**src/rtl/uart_pkg.sv**
```systemverilog
// -----------------------------------------------------------------------------
// uart_pkg
// Shared types and constants for the UART transmit path.
//   tx_state_t      : transmitter FSM state (IDLE, START, DATA, STOP)
//   UART_DATA_BITS  : payload bits per frame (8N1)
//   UART_FRAME_BITS : start + data + stop bits per frame
// -----------------------------------------------------------------------------
package uart_pkg;

   typedef enum logic [1:0] {
      IDLE  = 2'd0,
      START = 2'd1,
      DATA  = 2'd2,
      STOP  = 2'd3
   } tx_state_t;

   localparam int UART_DATA_BITS  = 8;
   localparam int UART_FRAME_BITS = 10;

endpackage

```
**src/rtl/sync_fifo.sv**
```systemverilog
// -----------------------------------------------------------------------------
// sync_fifo
// Single-clock FIFO with an occupancy counter.
// Ports:
//   clk, reset       : rising-edge clock, asynchronous active-high reset
//   push, push_data  : write request and data; ignored while full
//   pop, pop_data    : read request; pop_data always shows the head entry
//                      (only meaningful while !empty); ignored while empty
//   full, empty      : occupancy flags derived from level
//   level            : number of stored entries, 0..DEPTH
// DEPTH must be a power of two (>= 2) so the pointers wrap naturally.
// -----------------------------------------------------------------------------
module sync_fifo #(
   parameter int WIDTH = 8,
   parameter int DEPTH = 4
) (
   input  logic                         clk,
   input  logic                         reset,
   input  logic                         push,
   input  logic [WIDTH-1:0]             push_data,
   input  logic                         pop,
   output logic [WIDTH-1:0]             pop_data,
   output logic                         full,
   output logic                         empty,
   output logic [$clog2(DEPTH+1)-1:0]   level
);

   localparam int AW = $clog2(DEPTH);
   localparam int LW = $clog2(DEPTH+1);

   logic [WIDTH-1:0] mem [DEPTH];
   logic [AW-1:0]    wr_ptr;
   logic [AW-1:0]    rd_ptr;
   logic             do_push;
   logic             do_pop;

   // Full blocks a push even when a pop happens on the same edge (no bypass).
   assign do_push  = push && !full;
   assign do_pop   = pop && !empty;

   assign full     = (level == LW'(DEPTH));
   assign empty    = (level == '0);
   assign pop_data = mem[rd_ptr];

   always_ff @(posedge clk or posedge reset) begin
      if (reset) begin
         wr_ptr <= '0;
         rd_ptr <= '0;
         level  <= '0;
      end else begin
         if (do_push) begin
            wr_ptr <= wr_ptr + AW'(1);
         end
         if (do_pop) begin
            rd_ptr <= rd_ptr + AW'(1);
         end
         case ({do_push, do_pop})
            2'b10:   level <= level + LW'(1);
            2'b01:   level <= level - LW'(1);
            default: level <= level;
         endcase
      end
   end

   // Storage needs no reset: entries are only read after being written.
   always_ff @(posedge clk) begin
      if (do_push) begin
         mem[wr_ptr] <= push_data;
      end
   end

endmodule

```
**src/rtl/uart_tx_fifo.sv**
```systemverilog
// -----------------------------------------------------------------------------
// uart_tx_fifo
// 8N1 serial transmitter fed by a small byte FIFO.
// Parameters:
//   DIV   : clock cycles per serial bit, 2..255
//   DEPTH : FIFO entries, power of two, >= 2
// Ports:
//   clk, reset : rising-edge clock, asynchronous active-high reset
//   in_valid   : writer presents in_data
//   in_data    : byte to transmit
//   in_ready   : FIFO can accept a byte (!full)
//   ser_tx     : registered serial line, idle high
//   busy       : a frame (START, DATA or STOP) is on the line
//   level      : FIFO occupancy
//   dbg_state  : current transmitter FSM state
//
// Handshake: a byte is transferred on every rising edge where in_valid and
// in_ready are both high. in_ready depends only on FIFO occupancy, never on
// in_valid; the writer may hold in_valid with stable data until accepted.
// -----------------------------------------------------------------------------
module uart_tx_fifo
   import uart_pkg::*;
#(
   parameter int DIV   = 6,
   parameter int DEPTH = 4
) (
   input  logic                         clk,
   input  logic                         reset,
   input  logic                         in_valid,
   input  logic [7:0]                   in_data,
   output logic                         in_ready,
   output logic                         ser_tx,
   output logic                         busy,
   output logic [$clog2(DEPTH+1)-1:0]   level,
   output tx_state_t                    dbg_state
);

   tx_state_t  state_q;
   tx_state_t  state_d;
   logic [7:0] divcnt_q;
   logic [7:0] divcnt_d;
   logic [2:0] bitidx_q;
   logic [2:0] bitidx_d;
   logic [7:0] shreg_q;
   logic [7:0] shreg_d;
   logic       ser_tx_q;
   logic       ser_tx_d;
   logic       pop;
   logic       full;
   logic       empty;
   logic [7:0] head;
   logic       bit_done;

   sync_fifo #(
      .WIDTH (8),
      .DEPTH (DEPTH)
   ) u_fifo (
      .clk       (clk),
      .reset     (reset),
      .push      (in_valid),
      .push_data (in_data),
      .pop       (pop),
      .pop_data  (head),
      .full      (full),
      .empty     (empty),
      .level     (level)
   );

   assign in_ready  = !full;
   assign ser_tx    = ser_tx_q;
   assign busy      = (state_q != IDLE);
   assign dbg_state = state_q;

   // Last cycle of the current bit period.
   assign bit_done  = (divcnt_q == 8'(DIV - 1));

   always_ff @(posedge clk or posedge reset) begin
      if (reset) begin
         state_q  <= IDLE;
         divcnt_q <= '0;
         bitidx_q <= '0;
         shreg_q  <= '0;
         ser_tx_q <= 1'b1;
      end else begin
         state_q  <= state_d;
         divcnt_q <= divcnt_d;
         bitidx_q <= bitidx_d;
         shreg_q  <= shreg_d;
         ser_tx_q <= ser_tx_d;
      end
   end

   always_comb begin
      state_d  = state_q;
      divcnt_d = divcnt_q + 8'd1;
      bitidx_d = bitidx_q;
      shreg_d  = shreg_q;
      ser_tx_d = ser_tx_q;
      pop      = 1'b0;

      case (state_q)
         IDLE: begin
            divcnt_d = '0;
            ser_tx_d = 1'b1;
            if (!empty) begin
               pop      = 1'b1;
               shreg_d  = head;
               ser_tx_d = 1'b0;
               state_d  = START;
            end
         end

         START: begin
            if (bit_done) begin
               divcnt_d = '0;
               bitidx_d = '0;
               ser_tx_d = shreg_q[0];
               state_d  = DATA;
            end
         end

         DATA: begin
            if (bit_done) begin
               divcnt_d = '0;
               if (bitidx_q == 3'(UART_DATA_BITS - 1)) begin
                  ser_tx_d = 1'b1;
                  state_d  = STOP;
               end else begin
                  // Next bit is shreg[1]: the register shifts on this edge.
                  shreg_d  = shreg_q >> 1;
                  bitidx_d = bitidx_q + 3'd1;
                  ser_tx_d = shreg_q[1];
               end
            end
         end

         STOP: begin
            if (bit_done) begin
               divcnt_d = '0;
               if (!empty) begin
                  // Back-to-back frame: start bit follows the stop bit directly.
                  pop      = 1'b1;
                  shreg_d  = head;
                  ser_tx_d = 1'b0;
                  state_d  = START;
               end else begin
                  ser_tx_d = 1'b1;
                  state_d  = IDLE;
               end
            end
         end

         default: begin
            divcnt_d = '0;
            ser_tx_d = 1'b1;
            state_d  = IDLE;
         end
      endcase
   end

endmodule

```
**config.mk**
```make
export PLATFORM = asap7
export DESIGN_NAME = uart_tx_fifo
export DESIGN_NICKNAME = d
export VERILOG_FILES = /design/src/rtl/uart_pkg.sv /design/src/rtl/sync_fifo.sv /design/src/rtl/uart_tx_fifo.sv
export SDC_FILE = /design/constraint.sdc
export NUM_CORES = 1
export LEC_CHECK = 0
export BUFFER_PORTS_ARGS = -buffer_cell BUFx2_ASAP7_75t_R
export CAP_MARGIN = 20
export CORE_ASPECT_RATIO = 2
export CORE_MARGIN = 0.75
export CORE_UTILIZATION = 50
export CORNER = TC
export DETAILED_ROUTE_END_ITERATION = 6
export PLACE_DENSITY = 0.72
export SLEW_MARGIN = 20
export SYNTH_ARGS = -nofsm -noshare
export SYNTH_HDL_FRONTEND = slang
export SYNTH_SLANG_ARGS = --single-unit
```
**constraint.sdc**
```tcl
# times in ps, capacitances in fF
create_clock -name clk -period 250 [get_ports clk]
set_input_delay 12.5 -clock clk [delete_from_list [all_inputs] [get_ports clk]]
set_output_delay 12.5 -clock clk [all_outputs]
set_load 0.5 [all_outputs]
```
==> metrics.txt, run 1 <==
# TYPE chip_impl_metric gauge
chip_impl_metric{name="routed-via-count",unit=""} 3050
chip_impl_info{name="worstPathCellList",value="BUFx3 > INVx2 > AND3x2 > OAI22x1 > BUFx6f > NAND2x1 > OA21x2"} 1
chip_impl_metric{name="drt-total-wl",unit="um"} 796
chip_impl_metric{name="clkTransAtPathRegs",unit="ps"} 22
chip_impl_info{name="layout_common_cells",value="45 x BUFx2_ASAP7_75t_R, 43 x AO21x1_ASAP7_75t_R, 34 x INVx1_ASAP7_75t_R, 32 x DFFHQNx1_ASAP7_75t_R"} 1
chip_impl_metric{name="p_leak",unit="nW"} 42.5
chip_impl_metric{name="grt_first_pass_wirelength",unit="mm"} 1.32
chip_impl_metric{name="synth_largest_type_area_fraction",unit="%"} 24.7
chip_impl_metric{name="worst_slew_pin_slew",unit="ps"} 70.7
chip_impl_metric{name="antenna_left",unit=""} 0
chip_impl_metric{name="fin_worst_skew",unit="ps"} 4.29
chip_impl_metric{name="final_hold_viol_count",unit=""} 0
chip_impl_info{name="min_from",value="in_data[2]"} 1
chip_impl_info{name="rsz0062_at_grt",value="yes"} 1
chip_impl_metric{name="final-instance-count-excl-fill",unit=""} 527
chip_impl_metric{name="warning_count_from_the_yosys_run",unit=""} 1
chip_impl_metric{name="port_buffers",unit=""} 18
chip_impl_info{name="cts_root_buf",value="BUFx4_ASAP7_75t_R"} 1
chip_impl_metric{name="synth.cell_area",unit="um^2"} 44.6
chip_impl_metric{name="period_utilization_post_route",unit="%"} 101
chip_impl_metric{name="clk_path_buf_depth",unit=""} 2
chip_impl_info{name="run_status",value="finished with violations"} 1
chip_impl_metric{name="num_rows",unit=""} 49
chip_impl_metric{name="critical_path_peak_fanout",unit=""} 8
chip_impl_info{name="top_area_cells_in_the_synthesized_netlist",value="DFFASRHQNx1_ASAP7_75t_R 25%, DFFHQNx1_ASAP7_75t_R 21%, AO21x1_ASAP7_75t_R 8.4%, NOR2x1_ASAP7_75t_R 5.7%, NAND2x1_ASAP7_75t_R 5.3%"} 1
chip_impl_metric{name="detailedRoute.firstPassIterationCount",unit=""} 4
chip_impl_metric{name="cts-buffers-inserted",unit=""} 9
chip_impl_info{name="crit_path_start",value="dbg_state[1]"} 1
chip_impl_info{name="timing.hold.worst.class",value="primary input to flop"} 1
chip_impl_metric{name="antenna_cells_inserted",unit=""} 0
chip_impl_metric{name="worstPathArrival",unit="ps"} 296
chip_impl_metric{name="fin_area",unit="um^2"} 55.7
chip_impl_metric{name="dp_hpwl",unit="um"} 589
chip_impl_metric{name="layout.core_utilization",unit="%"} 63.3
chip_impl_metric{name="worst_path_largest_cell_delay",unit="ps"} 73
chip_impl_metric{name="synth_cell_types",unit=""} 33
chip_impl_metric{name="post_dp_cell_area",unit="um^2"} 51.7
chip_impl_metric{name="report.final.slew_viol_count",unit=""} 0
chip_impl_metric{name="p_int",unit="mW"} 1.04
chip_impl_metric{name="clock_power_share",unit="%"} 11.7
chip_impl_metric{name="fin_crit",unit="ps"} 253
chip_impl_metric{name="grt.overflow.total",unit=""} 0
chip_impl_info{name="synth_largest_area_cell",value="DFFASRHQNx1_ASAP7_75t_R"} 1
chip_impl_metric{name="fp.coreArea",unit="um^2"} 87.9
chip_impl_info{name="regToRegStartpoint",value="dbg_state[1]"} 1
chip_impl_metric{name="report.final.setup_viol",unit=""} 5
chip_impl_info{name="criticalPathCategory",value="flop to flop"} 1
chip_impl_metric{name="post-layout-total-power",unit="mW"} 1.62
chip_impl_metric{name="die-area",unit="um^2"} 121
chip_impl_metric{name="layout_setup_ws",unit="ps"} -2.51
chip_impl_metric{name="seq_area_frac_synth",unit="%"} 45.6
chip_impl_info{name="mostFrequentLayoutCell",value="BUFx2_ASAP7_75t_R"} 1
chip_impl_metric{name="switching_share",unit="%"} 35.7
chip_impl_metric{name="synthCells",unit=""} 321
chip_impl_info{name="cts_tree",value="built"} 1
chip_impl_metric{name="largest_net_degree_at_the_start_of_global_routing",unit=""} 33
chip_impl_metric{name="power.sequential.fraction",unit="%"} 37.0
chip_impl_metric{name="peakVddDrop",unit="mV"} 6.45
chip_impl_metric{name="h-tree-depth",unit=""} 3
chip_impl_metric{name="gpl.final_weighted_congestion",unit=""} 0.546
chip_impl_metric{name="timing.critical_path.required",unit="ps"} 294
chip_impl_metric{name="via_per_inst",unit=""} 5.79
chip_impl_info{name="failed_checks",value="setup timing"} 1
chip_impl_metric{name="max_freq",unit="GHz"} 3.96
chip_impl_info{name="critical_path_end_type",value="flop"} 1
chip_impl_metric{name="io-pin-count",unit=""} 19
chip_impl_metric{name="floorplan.initialDensity",unit="%"} 50.7
chip_impl_metric{name="vias_in_the_first_global_route",unit=""} 3078
chip_impl_metric{name="drc_errors",unit=""} 0
chip_impl_metric{name="dpl.cell_count",unit=""} 482
chip_impl_metric{name="fin_hold_ws",unit="ps"} 2.32
chip_impl_metric{name="slew_headroom",unit="%"} 77.9
chip_impl_metric{name="dr.first_iter.drc_count",unit=""} 43
chip_impl_metric{name="area.growth.synth_to_final",unit="%"} 24.9
chip_impl_metric{name="clock-sinks",unit=""} 61
chip_impl_metric{name="gr-usage-all-layers",unit="%"} 8.57
chip_impl_metric{name="detail_route.wl_per_cell",unit="um"} 1.51
chip_impl_metric{name="share_comb_of_total_power",unit="%"} 51.3
chip_impl_metric{name="post_route_cells_drive_above_1_share",unit="%"} 37.5
chip_impl_metric{name="die_x",unit="um"} 8.18
chip_impl_metric{name="total_switching_power",unit="mW"} 0.580
chip_impl_metric{name="power.density",unit="mW/mm^2"} 29200
chip_impl_metric{name="clk-insertion-delay-late",unit="ps"} 62
chip_impl_metric{name="die_h",unit="um"} 14.9
chip_impl_metric{name="yosys_register_bits",unit=""} 61
chip_impl_metric{name="count_of_maximum_capacitance_violations",unit=""} 0
chip_impl_metric{name="design.final.nets",unit=""} 435
chip_impl_metric{name="syn_avg_cell_area",unit="um^2"} 0.139
chip_impl_info{name="critical-path-slowest-cell",value="DFFASRHQNx1_ASAP7_75t_R"} 1
chip_impl_info{name="startpoint_type",value="flop"} 1
cells in the mapped netlist, drive strengths merged:
library cell	n
XNOR2	7
NOR2	30
BUF	17
INV	36
AO21	43
AOI21	3
NAND2	27
AOI22	2
AND4	2
OR5	1
OA211	18
AOI211	6
TIEHI	1
OA21	14
XOR2	2
OR4	1
AND2	9
OR2	6
AND3	19
DFFHQN	32
OAI21	4
OAI22	1
AND5	1
DFFASRHQN	29
OR3	7
AO221	3
cells by family after synthesis:
logic type	synth area share (%)
compound gates	22.5
xor+xnor	3.24
buf+inv	7.39
flops	45.6
other cells	0.0981
simple gates	21.2
what timing repair did:
action | 4_1_cts | 5_1_grt
hold buffers | 22 | 3
resized for setup | 2 | 7
endpoints found under the hold margin | 61 | 3
cloned | 0 | 1
endpoints found under the setup margin | 11 | 21
pin swaps | 4 | 9
setup buffers | 3 | 0
metal layers:
metal  up-vias  wire length, um  track usage, %  share of wire (%)
M5           0               21            3.48                2.6
M7           -                0               0                  0
M1        1254                -               -                  -
M2        1670              262            14.9                 33
M4          27               28            2.08                3.5
M3          99              483            20.7                 61
M6           0                0               0                  0
power groups by stage:
stage | combinational [mW] | clock [mW] | sequential (mW)
after floorplan | 0.671 | 0 | 0.607
after global placement | 0.789 | 0 | 0.609
after global routing | 0.872 | 0.202 | 0.608
after CTS | 0.822 | 0.192 | 0.600
after detailed placement | 0.801 | 0 | 0.611
final | 0.833 | 0.190 | 0.600
through the flow:
stage / setup WS (ps) / setup TNS, ps
after floorplan: -14.5 / -57.5
after global placement: -2.75 / -2.98
after detailed placement: -4.65 / -7.97
after CTS: -2.84 / -4.32
after global routing: -7.84 / -68.7
final: -2.51 / -6.44
path summary, 6_finish.rpt:
check | endpoint | slack [ps] | depth (start not counted)
min in group asynchronous | u_fifo.wr_ptr[0] | 4 | 5
max | shreg_q[5] | -3 | 7
max in group asynchronous | ser_tx | 197 | 5
max reg2reg | shreg_q[5] | -3 | 7
min | u_fifo.mem[3][2] | 2 | 4
min reg2reg | ser_tx | 57 | 1
state kept, by name, summed over array words and instances, names as in the netlist:
signal,flops
divcnt_q,8
u_fifo.wr_ptr,2
shreg_q,8
u_fifo.mem,32
u_fifo.rd_ptr,2
u_fifo.level,3
bitidx_q,3
dbg_state,2
ser_tx,1
cell type report:
cell class                      instances  area (um^2)
Sequential cell                        61         20.3
Timing Repair Buffer                   81         6.95
Tie cell                               29         1.27
Tap cell                               98         2.86
Clock inverter                          4        0.292
Multi-Input combinational cell        206         21.1
Inverter                               36         1.69
Clock buffer                           12         1.18
Fill cell                             485         32.2
critical path, delay by kind of cell (launching register included):
kind	cells	cell delay, ps
simple gates	2	46
compound gates	2	43
flops	1	73
buf+inv	3	70
No activity file was read; power rests on OpenSTA's default activity.
==> inputs of run 2 (changes only) <==
--- a/config.mk
+++ b/config.mk
@@ -5,6 +5,7 @@
 export SDC_FILE = /design/constraint.sdc
 export NUM_CORES = 1
 export LEC_CHECK = 0
+export ABC_AREA = 1
 export BUFFER_PORTS_ARGS = -buffer_cell BUFx2_ASAP7_75t_R
 export CAP_MARGIN = 20
 export CORE_ASPECT_RATIO = 2
@@ -16,4 +17,6 @@
 export SLEW_MARGIN = 20
 export SYNTH_ARGS = -nofsm -noshare
 export SYNTH_HDL_FRONTEND = slang
+export SYNTH_HIERARCHICAL = 1
+export SYNTH_MINIMUM_KEEP_SIZE = 0
 export SYNTH_SLANG_ARGS = --single-unit
==> metrics.txt, run 2 <==
# TYPE chip_impl_metric gauge
chip_impl_info{name="run_status",value="finished with violations"} 1
chip_impl_info{name="failed_checks",value="setup timing"} 1
chip_impl_metric{name="worst_slew_pin_slew",unit="ps"} 71.0
chip_impl_info{name="synth_largest_area_cell",value="DFFASRHQNx1_ASAP7_75t_R"} 1
chip_impl_metric{name="area.growth.synth_to_final",unit="%"} 29.3
chip_impl_metric{name="p_leak",unit="nW"} 62.5
chip_impl_metric{name="warning_count_from_the_yosys_run",unit=""} 33
chip_impl_metric{name="drt-total-wl",unit="um"} 939
chip_impl_metric{name="buf_inv_stages_crit_path",unit=""} 2
chip_impl_metric{name="via_per_inst",unit=""} 5.75
chip_impl_metric{name="grt_first_pass_wirelength",unit="mm"} 1.56
chip_impl_metric{name="clk_path_buf_depth",unit=""} 2
chip_impl_metric{name="clk-insertion-delay-late",unit="ps"} 62
chip_impl_metric{name="grt.overflow.total",unit=""} 0
chip_impl_metric{name="fin_worst_skew",unit="ps"} 4.16
chip_impl_metric{name="antenna_left",unit=""} 0
chip_impl_metric{name="post_route_cells_drive_above_1_share",unit="%"} 33.4
chip_impl_metric{name="clkTransAtPathRegs",unit="ps"} 22
chip_impl_metric{name="cts-buffers-inserted",unit=""} 9
chip_impl_info{name="critical_path_end_type",value="flop"} 1
chip_impl_metric{name="dpl.cell_count",unit=""} 570
chip_impl_metric{name="post_dp_cell_area",unit="um^2"} 60.7
chip_impl_metric{name="synth.cell_area",unit="um^2"} 51.9
chip_impl_metric{name="vias_in_the_first_global_route",unit=""} 3647
chip_impl_metric{name="yosys_register_bits",unit=""} 61
chip_impl_metric{name="design.final.nets",unit=""} 521
chip_impl_metric{name="synthCells",unit=""} 385
chip_impl_metric{name="gpl.final_weighted_congestion",unit=""} 0.573
chip_impl_metric{name="final_hold_viol_count",unit=""} 0
chip_impl_info{name="mostFrequentLayoutCell",value="AO21x1_ASAP7_75t_R"} 1
chip_impl_metric{name="synth_cell_types",unit=""} 28
chip_impl_info{name="reg.largest.list",value="u_fifo/mem: 32 flops, divcnt_q: 8 flops, shreg_q: 8 flops"} 1
chip_impl_info{name="top_area_cells_in_the_synthesized_netlist",value="DFFASRHQNx1_ASAP7_75t_R 21%, DFFHQNx1_ASAP7_75t_R 18%, OAI21x1_ASAP7_75t_R 14%, AO21x1_ASAP7_75t_R 12%, NAND2x1_ASAP7_75t_R 6.4%"} 1
chip_impl_metric{name="layout.core_utilization",unit="%"} 65.3
chip_impl_metric{name="final-instance-count-excl-fill",unit=""} 621
chip_impl_metric{name="report.final.slew_viol_count",unit=""} 0
chip_impl_metric{name="fin_crit",unit="ps"} 270
chip_impl_info{name="prevailing_post_synth_register_cell",value="DFFHQNx1_ASAP7_75t_R"} 1
chip_impl_info{name="startpoint_type",value="flop"} 1
chip_impl_metric{name="routed-via-count",unit=""} 3568
chip_impl_info{name="regToRegStartpoint",value="divcnt_q[5]"} 1
chip_impl_info{name="min_from",value="in_valid"} 1
chip_impl_info{name="layout_common_cells",value="69 x AO21x1_ASAP7_75t_R, 63 x OAI21x1_ASAP7_75t_R, 44 x BUFx3_ASAP7_75t_R, 42 x INVx1_ASAP7_75t_R, 38 x BUFx2_ASAP7_75t_R"} 1
chip_impl_metric{name="fin_area",unit="um^2"} 67.1
chip_impl_metric{name="die_h",unit="um"} 15.9
chip_impl_metric{name="timing.critical_path.required",unit="ps"} 295
chip_impl_metric{name="dr.first_iter.drc_count",unit=""} 41
chip_impl_metric{name="slew_headroom",unit="%"} 77.8
chip_impl_metric{name="layout_setup_ws",unit="ps"} -20.0
chip_impl_info{name="rsz0062_at_grt",value="yes"} 1
chip_impl_info{name="reg2reg_to",value="u_fifo/rd_ptr[1]"} 1
chip_impl_metric{name="largest_register_ff_count",unit=""} 32
chip_impl_info{name="criticalPathCategory",value="flop to flop"} 1
chip_impl_metric{name="floorplan.initialDensity",unit="%"} 50.5
chip_impl_info{name="worstPathCellList",value="NAND2x1 > INVx1 > NAND2x1 > NOR2x1 > OA21x2 > OAI21x1 > BUFx3 > NOR2x1 > XOR2x2"} 1
chip_impl_metric{name="fin_hold_ws",unit="ps"} 13.8
chip_impl_info{name="post_synth_most_frequent_cells",value="69 x AO21x1_ASAP7_75t_R, 63 x OAI21x1_ASAP7_75t_R, 44 x INVx1_ASAP7_75t_R"} 1
chip_impl_metric{name="io-pin-count",unit=""} 19
chip_impl_info{name="cts_tree",value="built"} 1
chip_impl_metric{name="synth_largest_type_area_fraction",unit="%"} 21.2
chip_impl_info{name="synth.most_common_cell",value="AO21x1_ASAP7_75t_R"} 1
chip_impl_metric{name="dpl_worst_slack",unit="ps"} -24.2
chip_impl_metric{name="worst_path_largest_cell_delay",unit="ps"} 65
chip_impl_metric{name="port_buffers",unit=""} 18
chip_impl_metric{name="timing.reg2reg.worst_path_depth",unit=""} 9
chip_impl_metric{name="count_of_maximum_capacitance_violations",unit=""} 0
chip_impl_info{name="cts_root_buf",value="BUFx4_ASAP7_75t_R"} 1
chip_impl_info{name="worst_path_dominant_cell_family",value="simple AND/OR/NAND/NOR gates"} 1
chip_impl_metric{name="detail_route.wl_per_cell",unit="um"} 1.51
chip_impl_metric{name="clock-sinks",unit=""} 61
chip_impl_metric{name="report.final.setup_viol",unit=""} 10
chip_impl_metric{name="share_of_flip_flops_with_an_asynchronous_set_or_reset",unit="%"} 47.5
chip_impl_metric{name="power.density",unit="mW/mm^2"} 17000
chip_impl_metric{name="h-tree-depth",unit=""} 3
chip_impl_metric{name="largest_net_degree_at_the_start_of_global_routing",unit=""} 23
chip_impl_metric{name="critical_path_peak_fanout",unit=""} 3
chip_impl_metric{name="syn_avg_cell_area",unit="um^2"} 0.135
chip_impl_metric{name="max_freq",unit="GHz"} 3.70
chip_impl_metric{name="worstPathArrival",unit="ps"} 315
chip_impl_metric{name="post-layout-total-power",unit="mW"} 1.14
chip_impl_metric{name="fp.coreArea",unit="um^2"} 103
chip_impl_metric{name="drc_errors",unit=""} 0
chip_impl_metric{name="worstHoldPathCells",unit=""} 6
chip_impl_metric{name="die_x",unit="um"} 8.70
chip_impl_info{name="timing.hold.worst_endpoint",value="u_fifo/level[1]"} 1
chip_impl_metric{name="die-area",unit="um^2"} 138
chip_impl_metric{name="period_utilization_post_route",unit="%"} 108
chip_impl_metric{name="fin_setup_tns",unit="ps"} -80.5
chip_impl_metric{name="timing.reg2reg.setup_slack",unit="ps"} -20
chip_impl_metric{name="seq_area_frac_synth",unit="%"} 39.2
chip_impl_metric{name="detailedRoute.firstPassIterationCount",unit=""} 4
chip_impl_metric{name="peakVddDrop",unit="mV"} 3.94
chip_impl_metric{name="num_rows",unit=""} 53
chip_impl_info{name="timing.hold.worst.class",value="primary input to flop"} 1
chip_impl_info{name="top_register",value="u_fifo/mem"} 1
chip_impl_metric{name="antenna_cells_inserted",unit=""} 0
chip_impl_metric{name="dp_hpwl",unit="um"} 707
chip_impl_info{name="critical-path-slowest-cell",value="DFFASRHQNx1_ASAP7_75t_R"} 1
chip_impl_metric{name="gr-usage-all-layers",unit="%"} 8.81
==> run 2: cell count changes after synthesis, moves of 13 or more <==
cell,previous run,this run
OAI21x1_ASAP7_75t_R,4,63
OA211x2_ASAP7_75t_R,18,0
NAND2x2_ASAP7_75t_R,0,16
NAND3x1_ASAP7_75t_R,0,13
AO21x1_ASAP7_75t_R,43,69
AND3x1_ASAP7_75t_R,19,3
==> run 2: kinds of logic after synthesis <==
kind of cell           Yosys count  synth area share, %
flip-flops                      61                 39.2
other                            2                0.169
AO/OA/AOI/OAI                  146                 28.9
XOR/XNOR                         9                 2.78
buffers and inverters           60                 6.74
AND/OR/NAND/NOR                107                 22.3
==> run 2: layout make-up <==
| cell class | count | area [um^2] |
|---|---|---|
| fill | 530 | 35.7 |
| sequential | 61 | 20.3 |
| timing repair buffer | 99 | 9.33 |
| tap | 106 | 3.09 |
| multi-input combinational | 262 | 29.1 |
| clock inverter | 4 | 0.262 |
| tie | 29 | 1.27 |
| clock buffer | 12 | 1.36 |
| inverter | 48 | 2.32 |
==> run 2: per-layer routing <==
layer | up-vias | wire, um | share of wire (%) | global-route usage, %
M7 | - | 0 | 0 | 0
M2 | 1971 | 281 | 30 | 14.9
M5 | 0 | 19 | 2.0 | 2.39
M4 | 23 | 39 | 4.2 | 2.31
M1 | 1478 | - | - | -
M3 | 96 | 599 | 64 | 22.4
M6 | 0 | 0 | 0 | 0
==> run 2: worst max-delay path by stage <==
stage / from / depth (start not counted) / endpoint
final: divcnt_q[5] / 9 / u_fifo/rd_ptr[1]
after global routing: divcnt_q[5] / 9 / u_fifo/rd_ptr[1]
after CTS: divcnt_q[4] / 9 / u_fifo/rd_ptr[1]
after detailed placement: divcnt_q[5] / 9 / u_fifo/rd_ptr[1]
after global placement: divcnt_q[5] / 9 / u_fifo/rd_ptr[1]
after floorplan: divcnt_q[5] / 8 / u_fifo/level[0]
==> run 2: where the power goes <==
group          internal (mW)  leakage, nW  switching [mW]
combinational          0.220         48.5           0.247
sequential             0.412         12.1          0.0530
clock                  0.101         1.91           0.107
==> run 2: worst min-delay path: stages <==
cell and delay, ps:
BUFx2_ASAP7_75t_R 15, BUFx2_ASAP7_75t_R 19, INVx1_ASAP7_75t_R 9, AOI21x1_ASAP7_75t_R 13, OAI21x1_ASAP7_75t_R 14, AOI21x1_ASAP7_75t_R 9
==> run 2: timing repair <==
item	CTS	global route
gates cloned	0	1
hold buffers	19	2
pin swaps	10	16
setup buffers	6	7
setup endpoints to repair	14	49
gates resized for setup	10	20
endpoints found under the hold margin	62	3
==> inputs of run 3 (changes only) <==
--- a/config.mk
+++ b/config.mk
@@ -10,10 +10,10 @@
 export CAP_MARGIN = 20
 export CORE_ASPECT_RATIO = 2
 export CORE_MARGIN = 0.75
-export CORE_UTILIZATION = 50
+export CORE_UTILIZATION = 56
 export CORNER = TC
 export DETAILED_ROUTE_END_ITERATION = 6
-export PLACE_DENSITY = 0.72
+export PLACE_DENSITY = 0.79
 export SLEW_MARGIN = 20
 export SYNTH_ARGS = -nofsm -noshare
 export SYNTH_HDL_FRONTEND = slang
==> constraint.sdc (replaced) <==
# times in ps, capacitances in fF
create_clock -name clk -period 250 [get_ports clk]
set_input_delay 12.5 -clock clk [delete_from_list [all_inputs] [get_ports clk]]
set_output_delay 12.5 -clock clk [all_outputs]
set_load 10 [all_outputs]
==> metrics.txt, run 3 (synthesis results as in run 2) <==
# TYPE chip_impl_metric gauge
chip_impl_metric{name="antenna_cells_inserted",unit=""} 0
chip_impl_metric{name="detailedRoute.firstPassIterationCount",unit=""} 3
chip_impl_metric{name="die-area",unit="um^2"} 126
chip_impl_metric{name="layout_setup_ws",unit="ps"} -14.9
chip_impl_info{name="worst_path_dominant_cell_family",value="XOR/XNOR gates"} 1
chip_impl_metric{name="antenna_left",unit=""} 0
chip_impl_metric{name="buf_inv_stages_crit_path",unit=""} 1
chip_impl_info{name="min_from",value="in_valid"} 1
chip_impl_metric{name="clock-sinks",unit=""} 61
chip_impl_metric{name="worstPathArrival",unit="ps"} 310
chip_impl_info{name="cts_root_buf",value="BUFx4_ASAP7_75t_R"} 1
chip_impl_metric{name="max_freq",unit="GHz"} 3.78
chip_impl_metric{name="grt.overflow.total",unit=""} 0
chip_impl_metric{name="floorplan.initialDensity",unit="%"} 57.0
chip_impl_info{name="timing.hold.worst_endpoint",value="u_fifo/level[1]"} 1
chip_impl_metric{name="num_rows",unit=""} 50
chip_impl_info{name="regToRegStartpoint",value="divcnt_q[4]"} 1
chip_impl_metric{name="report.final.setup_viol",unit=""} 27
chip_impl_metric{name="timing.reg2reg.setup_slack",unit="ps"} -15
chip_impl_metric{name="fin_setup_tns",unit="ps"} -145
chip_impl_metric{name="routed-via-count",unit=""} 3648
chip_impl_metric{name="fin_worst_skew",unit="ps"} 3.90
chip_impl_metric{name="largest_register_ff_count",unit=""} 32
chip_impl_metric{name="worst_slew_pin_slew",unit="ps"} 117
chip_impl_metric{name="clk_path_buf_depth",unit=""} 2
chip_impl_metric{name="post_route_cells_drive_above_1_share",unit="%"} 32.9
chip_impl_metric{name="dr.first_iter.drc_count",unit=""} 53
chip_impl_metric{name="count_of_maximum_capacitance_violations",unit=""} 0
chip_impl_metric{name="final_hold_viol_count",unit=""} 0
chip_impl_metric{name="period_utilization_post_route",unit="%"} 106
chip_impl_info{name="rsz0062_at_grt",value="yes"} 1
chip_impl_info{name="startpoint_type",value="flop"} 1
chip_impl_info{name="reg.largest.list",value="u_fifo/mem: 32 flops, divcnt_q: 8 flops, shreg_q: 8 flops"} 1
chip_impl_metric{name="h-tree-depth",unit=""} 3
chip_impl_info{name="critical_path.most_common_cell",value="XOR2x2_ASAP7_75t_R"} 1
chip_impl_info{name="run_status",value="finished with violations"} 1
chip_impl_metric{name="fin_crit",unit="ps"} 265
chip_impl_metric{name="via_per_inst",unit=""} 5.89
chip_impl_metric{name="gr-usage-all-layers",unit="%"} 9.76
chip_impl_info{name="top_register",value="u_fifo/mem"} 1
chip_impl_metric{name="p_leak",unit="nW"} 63.5
chip_impl_metric{name="grt_first_pass_wirelength",unit="mm"} 1.53
chip_impl_info{name="worstPathCellList",value="NAND2x1 > INVx2 > NAND2x2 > NOR2x1 > OA21x2 > OAI21x1 > XOR2x2 > XOR2x2"} 1
chip_impl_metric{name="report.final.slew_viol_count",unit=""} 0
chip_impl_metric{name="worstHoldPathCells",unit=""} 6
chip_impl_metric{name="cts-buffers-inserted",unit=""} 9
chip_impl_metric{name="dpl_worst_slack",unit="ps"} -28.2
chip_impl_metric{name="area.growth.synth_to_final",unit="%"} 28.9
chip_impl_metric{name="drt-total-wl",unit="um"} 916
chip_impl_info{name="criticalPathCategory",value="flop to flop"} 1
chip_impl_info{name="reg2reg_to",value="u_fifo/level[0]"} 1
chip_impl_metric{name="die_h",unit="um"} 15.1
chip_impl_metric{name="worst_path_largest_cell_delay",unit="ps"} 64
chip_impl_info{name="critical-path-slowest-cell",value="DFFASRHQNx1_ASAP7_75t_R"} 1
chip_impl_metric{name="port_buffers",unit=""} 18
chip_impl_metric{name="drc_errors",unit=""} 0
chip_impl_info{name="layout_common_cells",value="69 x AO21x1_ASAP7_75t_R, 63 x OAI21x1_ASAP7_75t_R, 52 x BUFx3_ASAP7_75t_R, 40 x INVx1_ASAP7_75t_R, 38 x BUFx2_ASAP7_75t_R"} 1
chip_impl_metric{name="detail_route.wl_per_cell",unit="um"} 1.48
chip_impl_metric{name="design.final.nets",unit=""} 525
chip_impl_info{name="critical_path_end_type",value="flop"} 1
chip_impl_metric{name="peakVddDrop",unit="mV"} 5.44
chip_impl_metric{name="timing.critical_path.required",unit="ps"} 296
chip_impl_info{name="cts_tree",value="built"} 1
chip_impl_info{name="timing.hold.worst.class",value="primary input to flop"} 1
chip_impl_metric{name="vias_in_the_first_global_route",unit=""} 3562
chip_impl_metric{name="power.density",unit="mW/mm^2"} 18900
chip_impl_metric{name="clkTransAtPathRegs",unit="ps"} 20
chip_impl_metric{name="gpl.final_weighted_congestion",unit=""} 0.534
chip_impl_metric{name="largest_net_degree_at_the_start_of_global_routing",unit=""} 20
chip_impl_metric{name="critical_path_peak_fanout",unit=""} 5
chip_impl_metric{name="clk-insertion-delay-late",unit="ps"} 62
chip_impl_metric{name="post-layout-total-power",unit="mW"} 1.26
chip_impl_metric{name="dp_hpwl",unit="um"} 641
chip_impl_metric{name="slew_headroom",unit="%"} 63.5
chip_impl_metric{name="timing.reg2reg.worst_path_depth",unit=""} 8
chip_impl_metric{name="fp.coreArea",unit="um^2"} 91.1
chip_impl_info{name="mostFrequentLayoutCell",value="AO21x1_ASAP7_75t_R"} 1
chip_impl_metric{name="die_x",unit="um"} 8.31
chip_impl_metric{name="io-pin-count",unit=""} 19
chip_impl_info{name="failed_checks",value="setup timing"} 1
## run 3: metrics by stage
step,util (%),std cells,cell area (um^2),hold WS (ps)
after floorplan,-,412,53.3,6.08
after global placement,66.3,563,60.4,27.2
after detailed placement,66.3,563,60.4,27.0
after CTS,72.7,615,66.3,10.8
after global routing,73.4,619,66.9,9.85
final,73.4,619,66.9,12.1
## run 3: worst max-delay path by stage
stage | depth (start not counted) | end | slack [ps] | from
after floorplan | 8 | u_fifo/level[1] | -52 | u_fifo/level[2]
after global placement | 8 | u_fifo/level[0] | -23 | divcnt_q[4]
after detailed placement | 8 | u_fifo/level[0] | -28 | divcnt_q[4]
after CTS | 8 | u_fifo/level[0] | -20 | divcnt_q[5]
after global routing | 8 | u_fifo/level[0] | -23 | divcnt_q[1]
final | 8 | u_fifo/level[0] | -15 | divcnt_q[4]
## run 3: worst reg2reg max path: cells and delay by family (launching register included)
kind | cells | stage delay [ps]
AOI/OAI and AO/OA | 2 | 46
buffers and inverters | 1 | 15
and+or+nand+nor | 3 | 54
xor gates and xnor gates | 2 | 71
DFF | 1 | 64
## run 3: report_power, final
group	total (mW)	internal, mW	switching (mW)
Combinational	0.502	0.220	0.282
Clock	0.295	0.185	0.110
Sequential	0.466	0.412	0.0533
## run 3: final cells by class
cell class / count / area (um^2)
clock buffers: 14 / 2.27
repair buffers: 103 / 9.40
fillers: 462 / 24.2
clock inverters: 2 / 0.175
well taps: 100 / 2.92
inverters: 48 / 2.33
multi-input cells: 262 / 28.2
tie cells: 29 / 1.27
flip-flops and latches: 61 / 20.3
## run 3: what timing repair did
item,4_1_cts,5_1_grt
endpoints found under the setup margin,30,49
endpoints found under the hold margin,52,0
setup buffers,15,4
gates cloned,0,0
resized for setup,14,6
hold buffers,21,0
pin swaps,12,12
## run 3: per-layer routing
metal  vias to the layer above  track usage [%]  wire (um)
M1                        1492                -          -
M2                        1975             21.0        331
M3                         158             20.9        494
M4                          23             2.15         70
M5                           0             3.35         20
M6                           0                0          0
M7                           -                0          0
